===== config.mk =====
export PLATFORM = asap7
export DESIGN_NAME = elastic_buffer_fill_monitor
export DESIGN_NICKNAME = d
export VERILOG_FILES = /design/src/rtl/elastic_buffer_fill_monitor.sv
export SDC_FILE = /design/constraint.sdc
export NUM_CORES = 1
export LEC_CHECK = 0
export BUFFER_PORTS_ARGS = -buffer_cell BUFx2_ASAP7_75t_R
export CAP_MARGIN = 40
export CORE_ASPECT_RATIO = 0.9
export CORE_MARGIN = 1.5
export CORE_UTILIZATION = 40
export CORNER = WC
export CTS_BUF_LIST = BUFx8_ASAP7_75t_R
export DETAILED_ROUTE_END_ITERATION = 6
export GPL_ROUTABILITY_DRIVEN = 0
export PLACE_DENSITY = 0.71
export SLEW_MARGIN = 20
export SYNTH_ARGS = -nofsm -noshare
export SYNTH_HDL_FRONTEND = slang
export SYNTH_SLANG_ARGS = --single-unit

===== constraint.sdc =====
# times in ps, capacitances in fF
create_clock -name read_clk -period 659 [get_ports read_clk]
set_input_delay 131.8 -clock read_clk [delete_from_list [all_inputs] [get_ports read_clk]]
set_output_delay 131.8 -clock read_clk [all_outputs]
set_load 2 [all_outputs]

===== src/rtl/elastic_buffer_fill_monitor.sv =====
// Purpose: read-domain fill monitor for the PHY rx elastic buffer; requests SKP insertion when it runs low.
// Latency: write pointer -> fill_level 3 edges, read pointer -> fill_level 1 edge, warnings 1 edge after fill_level.
// Backpressure: add_req is held until skp_added (combinational drop), then a cooldown blocks new requests.
module elastic_buffer_fill_monitor #(
  parameter int BUFFER_DEPTH    = 16,
  parameter int LOW_MARK        = 4,
  parameter int HIGH_MARK       = 12,
  parameter int COOLDOWN_CYCLES = 8,
  parameter int CNT_W           = 8,
  parameter int AW              = $clog2(BUFFER_DEPTH)
) (
  input  logic             read_clk,
  input  logic             rst_n,
  input  logic [AW:0]      gray_write_pointer,
  input  logic [AW:0]      gray_read_pointer,
  input  logic             skp_added,
  output logic             add_req,
  output logic [AW:0]      fill_level,
  output logic             low_warn,
  output logic             high_warn,
  output logic [CNT_W-1:0] skp_insert_count
);

  // Cooldown counter only needs to hold COOLDOWN_CYCLES-1.
  localparam int CDW = (COOLDOWN_CYCLES > 1) ? $clog2(COOLDOWN_CYCLES) : 1;
  localparam logic [CDW-1:0]   CD_LOAD = CDW'(COOLDOWN_CYCLES - 1);
  localparam logic [AW:0]      LOW_L   = (AW+1)'(LOW_MARK);
  localparam logic [AW:0]      HIGH_L  = (AW+1)'(HIGH_MARK);
  localparam logic [CNT_W-1:0] CNT_MAX = '1;

  typedef enum logic [1:0] {
    MONITOR  = 2'd0,
    REQUEST  = 2'd1,
    COOLDOWN = 2'd2
  } state_t;

  state_t         state;
  logic [CDW-1:0] cool_cnt;
  logic [AW:0]    wr_sync1;
  logic [AW:0]    wr_sync2;
  logic [AW:0]    wr_bin;
  logic [AW:0]    rd_bin;
  logic           primed;

  function automatic logic [AW:0] gray2bin(input logic [AW:0] g);
    logic [AW:0] b;
    b[AW] = g[AW];
    for (int i = AW - 1; i >= 0; i--) begin
      b[i] = b[i+1] ^ g[i];
    end
    return b;
  endfunction

  assign wr_bin = gray2bin(wr_sync2);
  assign rd_bin = gray2bin(gray_read_pointer);

  // Two-flop synchronizer on the gray write pointer; safe because only one bit moves per write.
  always_ff @(posedge read_clk or negedge rst_n) begin
    if (!rst_n) begin
      wr_sync1 <= '0;
      wr_sync2 <= '0;
    end else begin
      wr_sync1 <= gray_write_pointer;
      wr_sync2 <= wr_sync1;
    end
  end

  // Occupancy register; the extra MSB makes the modulo subtraction handle pointer wrap.
  always_ff @(posedge read_clk or negedge rst_n) begin
    if (!rst_n) begin
      fill_level <= '0;
    end else begin
      fill_level <= wr_bin - rd_bin;
    end
  end

  // Primed latch and level warnings, all derived from the registered occupancy.
  always_ff @(posedge read_clk or negedge rst_n) begin
    if (!rst_n) begin
      primed    <= 1'b0;
      low_warn  <= 1'b0;
      high_warn <= 1'b0;
    end else begin
      primed    <= primed | (fill_level >= LOW_L);
      low_warn  <= primed & (fill_level < LOW_L);
      high_warn <= (fill_level >= HIGH_L);
    end
  end

  // Insertion FSM: one request per low episode, exactly one symbol per handshake, then cooldown.
  always_ff @(posedge read_clk or negedge rst_n) begin
    if (!rst_n) begin
      state            <= MONITOR;
      cool_cnt         <= '0;
      skp_insert_count <= '0;
    end else begin
      case (state)
        MONITOR: begin
          // An empty buffer already stalls the reader, so it never needs an insertion.
          if (primed && (fill_level != '0) && (fill_level < LOW_L)) begin
            state <= REQUEST;
          end
        end
        REQUEST: begin
          // A completed insertion takes priority over a simultaneous drift recovery.
          if (skp_added) begin
            state    <= COOLDOWN;
            cool_cnt <= CD_LOAD;
            if (skp_insert_count != CNT_MAX) begin
              skp_insert_count <= skp_insert_count + CNT_W'(1);
            end
          end else if (fill_level >= LOW_L) begin
            state <= MONITOR;
          end
        end
        COOLDOWN: begin
          // Leaving on the decrement to zero gives COOLDOWN_CYCLES+1 cycles between insertions.
          if (cool_cnt <= CDW'(1)) begin
            state    <= MONITOR;
            cool_cnt <= '0;
          end else begin
            cool_cnt <= cool_cnt - CDW'(1);
          end
        end
        default: begin
          state    <= MONITOR;
          cool_cnt <= '0;
        end
      endcase
    end
  end

  // Request drops in the very cycle the reader stalls on the SKP so only one symbol is inserted.
  assign add_req = (state == REQUEST) && !skp_added;

endmodule


# Word level (Yosys, flattened, before mapping)
# Cells that the tools add are included.
# word_totals
out_inout_bits	16
ff_bits	31
elab_cells	51
# classes
add_sub_neg	3
n_eq_ne	7
bitwise_logic	11
reduce_logical	9
mux	8
order_cmp	4
# ops
operator	count
$pmux W3 S3	1
$add A8 B1 Y8 const B	1
$mux W2	4
$ne A8 B8 Y1 const B	1
$xor A1 B1 Y1	8
$mux W3	2
$ne A2 B2 Y1 const B	3
$pmux W2 S3	1
$reduce_and A3 Y1	2
$ge A5 B3 Y1 const B	1
$ge A5 B4 Y1 const B	1
$lt A5 B3 Y1 const B	1
$reduce_bool A5 Y1	1
$sub A5 B5 Y5	1
$le A3 B1 Y1 const B	1
$logic_and A1 B1 Y1	3
$ne A3 B3 Y1 const B	1
$sub A3 B1 Y3 const B	1
$eq A2 B1 Y1 const B	1
$eq A2 B2 Y1 const B	1
$logic_not A2 Y1	1
$reduce_and A2 Y1	1
$and A1 B1 Y1	1
$logic_not A1 Y1	1
other kinds (2)	2

# Logic depth before layout (Yosys ltp)
# Gate-level depths: netlist of the first run.
# depth
word_depth	5
ltp_mapped	11
mapped_depth_nobuf	11

# Worst setup path before layout of the first run
# OpenSTA, ideal clock, no wires.
# synth_timing
path_kind	input to register
start	input port gray_read_pointer[3]
end	register fill_level[4]
setup_ps	34.1
t_required_ps	624.9
arrival_time_ps	584.7
slack_ps	40.2
stages	11
path_cell_list	XNOR2x1 -> XOR2x2 -> XNOR2x2 -> XNOR2x1 -> NOR2x1 -> FAx1 -> INVx1 -> MAJx2 -> OAI21x1 -> OA21x2 -> XNOR2x2
# synth_between
elab_chain_len	5
# synth_lines
item	line_no	source
start, declared	15	input logic [AW:0] gray_read_pointer,
$xor A1 B1 Y1 (*)	49	b[i] = b[i+1] ^ g[i];
$xor A1 B1 Y1 (3 in series)	49	
$sub A5 B5 Y5 (*)	73	fill_level <= wr_bin - rd_bin;
end signal, assigned	73	
end, declared	18	output logic [AW:0] fill_level,
# Every way passes the cells marked *; elsewhere a longest branch is shown, timed or not.
# A chain may end at the register's enable or synchronous reset.

# Final worst setup path of the first run
# layout_timing
start	register wr_sync2[4]
end	register fill_level[4]
# layout_between
elab_chain_len	5
# layout_lines
item	line_no	source
start, declared	40	logic [AW:0] wr_sync2;
start signal, assigned	64	wr_sync2 <= wr_sync1;
$xor A1 B1 Y1 (4 in series)	49	
$sub A5 B5 Y5 (*)	73	
# Marks and branches as above.

==> results of run 1 <==
layer usage:
layer | global-route usage [%] | part of all wire [%] | routed length (um)
M7 | 0 | 0 | 0
M6 | 0 | 0 | 0
M5 | 2.11 | 6.4 | 19
M4 | 2.76 | 8.8 | 26
M3 | 7.04 | 45 | 134
M2 | 7.57 | 39 | 116
sequential cells by signal, indices dropped and copies added (netlist names):
signal	cells
cool_cnt	3
fill_level	5
high_warn	1
low_warn	1
primed	1
skp_insert_count	8
state	2
wr_sync1	5
wr_sync2	5
power by group through the flow:
stage          Clock, uW  Combinational, uW  Sequential [uW]
4_1_cts             43.6               58.8             69.2
6_report            42.9               57.8             69.1
2_1_floorplan          0               43.8             68.3
3_3_place_gp           0               58.0             69.9
3_5_place_dp           0               58.6             70.0
5_1_grt             45.5               61.4             70.0
stage by stage:
step           setup slack [ps]  power (uW)  std cells  TNS (ps)  instance area, um^2
2_1_floorplan              40.2         112        157         0                 22.0
3_3_place_gp               12.4         128        234         0                 25.5
3_5_place_dp              -1.17         129        234     -1.17                 25.5
4_1_cts                    43.7         172        242         0                 26.8
5_1_grt                    27.6         177        242         0                 26.8
6_report                   49.8         170        242         0                 26.8
placed cells by master (no fill, tap or decap):
| cell type | instances |
|---|---|
| NOR2x1 | 4 |
| INVx1 | 31 |
| BUFx8 | 7 |
| OA211x2 | 1 |
| XNOR2x2 | 10 |
| XOR2x2 | 2 |
| AND3x1 | 3 |
| OR2x2 | 3 |
| BUFx2 | 29 |
| OR3x1 | 3 |
| OAI21x1 | 3 |
| FAx1 | 2 |
| XNOR2x1 | 4 |
| AND2x2 | 2 |
| OR4x1 | 4 |
| TIEHIx1 | 31 |
| OR5x1 | 1 |
| AO21x1 | 4 |
| AO22x1 | 1 |
| MAJx2 | 2 |
| OA21x2 | 7 |
| DFFASRHQNx1 | 31 |
| AND4x1 | 1 |
| NAND2x1 | 8 |
kinds of logic after synthesis:
kind of cell               Yosys count  share of synthesized area (%)
AOI/OAI and AO/OA                   16                           8.03
adders and majority gates            4                           3.24
and+or+nand+nor                     29                           12.7
buffers and inverters               30                           6.34
DFF                                 31                           56.8
other                                1                          0.211
xor gates and xnor gates            16                           12.7
area by class of cell:
cell class                      instances  share of cell area [%]
Multi-Input combinational cell         65                    28.3
Tie cell                               31                    5.06
Inverter                               30                    4.90
Tap cell                               48                    5.22
Sequential cell                        31                    43.9
Clock inverter                          1                   0.163
Clock buffer                            7                    4.57
Timing Repair Buffer                   29                    7.89
worst max-delay path, cell delays in order, from the launching register on:
cell         delay [ps]
DFFASRHQNx1          94
XNOR2x2              70
XNOR2x2              49
XNOR2x2              61
XOR2x2               59
NOR2x1               22
FAx1                 57
INVx1                31
MAJx2                50
OAI21x1              18
OA21x2               34
XNOR2x2              32
worst min-delay path by stage:
stage	to
5_1_grt	wr_sync1[0]
3_3_place_gp	wr_sync2[3]
2_1_floorplan	wr_sync2[0]
6_report	wr_sync2[1]
4_1_cts	wr_sync1[0]
3_5_place_dp	wr_sync2[3]
==> metrics.cfg, run 1 <==
[placed_design]
dp_hpwl_um = 237
port_buffers = 28

[final_layout]
synthToLayoutAreaGrowth_pct = 29.4
multi_input_area_um2 = 7.60
fillers = 251
fin_nets = 208
regArea_um2 = 11.8
diodes = 0
final_core_util_pct = 54.7
drive_above_1_share_pct = 32.5

[drt]
avgRoutedWirePerCell_um = 1.22
final_antenna_net_count = 0
wl_um = 296
initialDrtViolationCount = 5
num_vias = 1224
drc_errors = 0
viasPerCell = 5.06
firstDrtPassIters = 2

[floorplanning]
die_y_um = 9.83
fp-row-count = 24
die_x_um = 10.6
ioPinCount = 29
die_area_um2 = 104
coreArea_um2 = 49.0
initial_utilization_pct = 42.3

[clock_network]
clk_path_buf_depth = 2
cts-resized-gates = 0
htree_levels = 2
cts.clk_slew.worst_paths_ps = 20
holdBufCountCts = 0
clk_latency_ps = 66
cts_tree = built
cts-root-buf = BUFx8
cts.sinks = 31
cts_buffers = 5
cts_setup_buffers = 0

[synthesis]
ys_ff_latch = 31
synth_area_leader_cell = DFFASRHQNx1
synth_most_common_cell = DFFASRHQNx1
synthTopCellsByCount = DFFASRHQNx1 (31), INVx1 (30), XNOR2x2 (10), NAND2x1 (8), OA21x2 (7)
ys_seq_area_share_pct = 56.8
synth_top_area_share_pct = 56.8
synthArstFlopShare_pct = 100
netlist_instances = 127
ys_warn_count = 1
syn-cell-area_um2 = 20.7
synth.distinct_cells = 22
synth.avg_cell_area_um2 = 0.163
synthFlopType = DFFASRHQNx1
synthTopCellsByArea = DFFASRHQNx1 (57%), XNOR2x2 (7.7%), INVx1 (6.3%)

[pwr]
leakage_uw = 0.226
power_density_mw_per_mm2 = 6340
intPower_uw = 116
power_switching_uw = 53.4
pwr-share-seq_pct = 40.7
combinationalPowerShare_pct = 34.0
max-vdd-ir-drop_mv = 1.36
swShare_pct = 31.5
p_clk_share_pct = 25.2

[run]
maxCapViolations = 0

[run_status]
status = finished, final reports clean

[worst_hold_path]
worstHoldStart = wr_sync1[1]
hold_path_depth = 1
hp-class = register to register

[sta]
rsz0062_at_grt = no
slew_headroom_pct = 36.3
post-route-period-util_pct = 92.4
hold_violations = 0
fmax_ghz = 1.64
worst_pin_slew_ps = 204
finalMaxSlewViolations = 0
skew_ps = 2.34
finalCriticalPeriod_ps = 609
setup_viol = 0
hold_ws_ps = 66.9

[grt]
grt_max_degree = 32
grt.overflow.total = 0
grt_pass1_vias = 1188
grt_first_pass_wirelength_um = 507
grtUsageTotal_pct = 3.92

[worst_setup_path]
startpoint_type = register
critPathCapture = fill_level[4]
reg2reg_from = wr_sync2[4]
cp.arrival_ps = 645
r2r_cells = 11
crit_path_start = wr_sync2[4]
rrSetupSlack_ps = 50
regToRegEndpoint = fill_level[4]
worstPathMaxFanout = 3
critPathCaptureType = register
crit_required_ps = 695
critPathKind = register to register

Power figures use the tool's default switching activity.
==> run 2: changes to the inputs <==
clock period = 770 ps   (was 659 ps; I/O delays follow)
==> metrics.cfg, run 2 (synthesis results as in run 1) <==
[drt]
final_antenna_net_count = 0
firstDrtPassIters = 3
initialDrtViolationCount = 47
dr_wl_m3_um = 136
dr_wl_m4_um = 22
num_vias = 1209
avgRoutedWirePerCell_um = 1.25
wl_um = 302
m2_length_um = 122
viasPerCell = 5.02
drc_errors = 0

[final_layout]
regMostFlops = skp_insert_count
fin_cells = 241
layout_common_cells = DFFASRHQNx1 (31), TIEHIx1 (31), INVx1 (30)
largest_reg_flops = 8
drive_above_1_share_pct = 32.6
fin_nets = 207
fillers = 262
synthToLayoutAreaGrowth_pct = 28.7
diodes = 0

[sta]
post-route-period-util_pct = 81.2
finalCriticalPeriod_ps = 625
slew_headroom_pct = 35.5
fin_ws_ps = 145
finalMaxSlewViolations = 0
hold_violations = 0
rsz0062_at_grt = no
skew_ps = 2.30
worst_pin_slew_ps = 206
finalSetupTns_ps = 0
setup_viol = 0
fmax_ghz = 1.60

[pwr]
leakage_uw = 0.223
max-vdd-ir-drop_mv = 1.09
power_density_mw_per_mm2 = 5360

[worst_setup_path]
crit_path_start = gray_read_pointer[4]
critPathCapture = fill_level[4]
cpMaxStageDelayCell = FAx1
regToRegEndpoint = fill_level[4]
max_stage_delay_ps = 68
critical_path.cell_chain = BUFx2 > XNOR2x1 > XOR2x2 > XNOR2x2 > XNOR2x1 > NOR2x1 > FAx1 > INVx1 > MAJx2 > OAI21x1 > OA21x2 > XNOR2x2
rrSetupSlack_ps = 148
worstPathMaxFanout = 4
reg2reg_from = wr_sync2[4]
critPathCaptureType = register
startpoint_type = primary input
r2r_cells = 11
crit_required_ps = 805
critPathKind = primary input to register
cp.arrival_ps = 660

[clock_network]
holdBufCountCts = 0
cts.sinks = 31
cts_setup_buffers = 0
cts_buffers = 5
clk_latency_ps = 65
cts_tree = built
cts-resized-gates = 0
cts.clk_slew.worst_paths_ps = 20
htree_levels = 2
cts-root-buf = BUFx8
clk_path_buf_depth = 2

[grt]
grt_max_degree = 32
grt_first_pass_wirelength_um = 514
grt.overflow.total = 0
grt_pass1_vias = 1208
grtUsageTotal_pct = 3.90

[floorplanning]
fp-row-count = 24
die_area_um2 = 104
die_x_um = 10.6
ioPinCount = 29
die_y_um = 9.83
coreArea_um2 = 49.0
initial_utilization_pct = 42.3

[placed_design]
dp_slack_ps = 75.2
dp_hpwl_um = 245
placedCellCount = 233
port_buffers = 28

[worst_hold_path]
hp-class = register to register
hold_path_depth = 1

[run]
maxCapViolations = 0

[run_status]
status = finished, final reports clean

run 2: cell count changes in the layout (fill, tap and decap cells not counted):
cell,previous run,this run
BUFx8,7,6
INVx3,0,1
INVx1,31,30
INVx2,0,1
BUFx2,29,28
run 2: per-layer routing:
| layer | vias up | share of wire, % | track usage [%] |
|---|---|---|---|
| M2 | 654 | 40 | 8.38 |
| M3 | 59 | 45 | 6.66 |
| M5 | 0 | 7.0 | 2.43 |
| M6 | 0 | 0 | 0 |
| M4 | 20 | 7.3 | 1.91 |
| M1 | 476 | - | - |
| M7 | - | 0 | 0 |
run 2: worst min-delay path by stage:
stage	from	end	slack [ps]
after global routing	wr_sync1[2]	wr_sync2[2]	69
final	wr_sync1[2]	wr_sync2[2]	68
after detailed placement	wr_sync1[2]	wr_sync2[2]	68
after CTS	wr_sync1[2]	wr_sync2[2]	68
after global placement	wr_sync1[3]	wr_sync2[3]	68
after floorplan	wr_sync1[0]	wr_sync2[0]	67
run 2: final cells by class:
cell class / instances / area, um^2 / area share, %
tap: 48 / 1.40 / 5.25
timing repair buffer: 28 / 2.04 / 7.66
sequential: 31 / 11.8 / 44.1
multi-input combinational: 65 / 7.60 / 28.5
clock inverter: 2 / 0.131 / 0.493
tie: 31 / 1.36 / 5.09
clock buffer: 6 / 1.05 / 3.94
inverter: 30 / 1.31 / 4.93
run 2: worst max-delay path, delay by kind of cell:
kind / cells / cell delay, ps
buf+inv: 2 / 63
xor+xnor: 5 / 240
fa+ha+maj: 2 / 119
simple gates: 1 / 31
compound gates: 2 / 52
run 2: stage by stage:
stage	utilization, %	area (um^2)	total power, uW	hold slack, ps
after floorplan	-	22.0	96.0	67.2
after CTS	54.4	26.6	144	67.8
after detailed placement	52.0	25.5	110	67.8
final	54.4	26.6	143	68.0
after global placement	52.0	25.5	109	67.6
after global routing	54.4	26.6	149	69.2
run 2: where the power goes:
part,switching [uW],internal [uW]
combinational,23.4,25.7
clock,12.8,21.3
sequential,10.0,49.2
==> run 3: changes to the inputs <==
clock period = 610 ps   (was 770 ps; I/O delays follow)
==> metrics.cfg, run 3 (synthesis results as in run 1) <==
[run_status]
status = finished, final reports clean

[drt]
firstDrtPassIters = 2
wl_um = 312
num_vias = 1242
final_antenna_net_count = 0
avgRoutedWirePerCell_um = 1.26
viasPerCell = 5.01
drc_errors = 0
initialDrtViolationCount = 32

[floorplanning]
die_x_um = 10.6
fp-row-count = 24
die_y_um = 9.83
ioPinCount = 29
coreArea_um2 = 49.0
initial_utilization_pct = 42.3
die_area_um2 = 104

[grt]
grt.overflow.total = 0
grt_pass1_vias = 1160
grt_max_degree = 32
grtUsageTotal_pct = 3.90
grt_first_pass_wirelength_um = 513

[final_layout]
largest_reg_flops = 8
regArea_um2 = 11.8
regMostFlops = skp_insert_count
fin_cells = 248
fillers = 270
mostFrequentLayoutCell = BUFx2
diodes = 0
multi_input_area_um2 = 7.60
layout_common_cells = BUFx2 (34), INVx1 (31), DFFASRHQNx1 (31), TIEHIx1 (31), XNOR2x2 (10)
fin_nets = 214
drive_above_1_share_pct = 34.5
synthToLayoutAreaGrowth_pct = 31.9

[sta]
finalSetupTns_ps = 0
fmax_ghz = 1.69
rsz0062_at_grt = no
finalMaxSlewViolations = 0
slew_headroom_pct = 36.8
skew_ps = 2.19
worst_pin_slew_ps = 202
setup_viol = 0
finalCriticalPeriod_ps = 591
hold_violations = 0
hold_ws_ps = 58.3
post-route-period-util_pct = 96.9

[worst_setup_path]
startpoint_type = register
r2r_cells = 11
crit_required_ps = 646
critPathCaptureType = register
worstPathMaxFanout = 3
critPathKind = register to register
cp.arrival_ps = 627

[pwr]
leakage_uw = 0.233
max-vdd-ir-drop_mv = 1.48
pwr-share-seq_pct = 40.3
swShare_pct = 31.4
power_switching_uw = 58.4
intPower_uw = 127
combinationalPowerShare_pct = 34.9
p_clk_share_pct = 24.7
power_density_mw_per_mm2 = 6800

[clock_network]
holdBufCountCts = 0
cts-root-buf = BUFx8
htree_levels = 2
clk_latency_ps = 65
cts_buffers = 5
cts_tree = built
cts.clk_slew.worst_paths_ps = 19
clk_path_buf_depth = 2
cts.sinks = 31

[placed_design]
dp_hpwl_um = 244
port_buffers = 28
placedCellCount = 237

[worst_hold_path]
hold_path_depth = 1
hp-class = primary input to register

[run]
maxCapViolations = 0

-- run 3: cell types whose count changed in the layout (fill, tap and decap cells not counted), sizes merged --
| cell | before | now |
|---|---|---|
| BUF | 34 | 42 |
| INV | 32 | 31 |
-- run 3: area by class of cell --
class	instances	area share, %
flip-flops and latches	31	43.0
clock inverters	1	0.160
inverters	30	4.81
clock buffers	7	4.48
multi-input cells	65	27.8
tie cells	31	4.97
well taps	48	5.13
repair buffers	35	9.61
-- run 3: power groups by stage --
stage	combinational, uW	sequential [uW]	clock, uW
finish	64.9	74.9	46.0
global route	68.6	75.9	48.2
CTS	65.3	74.9	46.7
detailed placement	65.1	75.7	0
global placement	64.3	75.5	0
floorplan	47.4	73.8	0
-- run 3: routing by layer --
layer / GRT usage (%) / vias up / routed length [um]
M2: 8.30 / 677 / 126
M7: 0 / - / 0
M4: 2.14 / 17 / 25
M5: 1.75 / 0 / 15
M3: 7.07 / 56 / 144
M1: - / 492 / -
M6: 0 / 0 / 0
-- run 3: repair_timing --
action | in CTS | in global routing
setup buffers | 0 | 3
resized for setup | 0 | 0
endpoints found under the setup margin | 0 | 1
-- run 3: final timing paths --
path / from / endpoint / slack [ps]
max: wr_sync2[4] / fill_level[4] / 19
min: gray_write_pointer[0] / wr_sync1[0] / 58
max reg2reg: wr_sync2[4] / fill_level[4] / 19
min reg2reg: wr_sync1[0] / wr_sync2[0] / 66
max in group asynchronous: rst_n / wr_sync1[0] / 474
min in group asynchronous: rst_n / high_warn / 98
-- run 3: worst max-delay path, cell delays in order (launching register included) --
cell         delay (ps)
DFFASRHQNx1          90
XNOR2x2              64
XNOR2x2              48
XNOR2x2              60
XOR2x2               59
NOR2x1               24
FAx1                 54
INVx1                30
MAJx2                49
OAI21x1              17
OA21x2               34
XNOR2x2              32
-- run 3: per-stage QoR --
| step | power [uW] | setup WS (ps) | instance area [um^2] | util, % |
|---|---|---|---|---|
| 2_1_floorplan | 121 | 1.01 | 22.0 | - |
| 3_3_place_gp | 140 | 11.0 | 25.8 | 52.7 |
| 3_5_place_dp | 141 | 3.12 | 25.8 | 52.7 |
| 4_1_cts | 187 | 6.60 | 27.1 | 55.3 |
| 5_1_grt | 193 | 3.84 | 27.3 | 55.7 |
| 6_report | 186 | 18.9 | 27.3 | 55.7 |
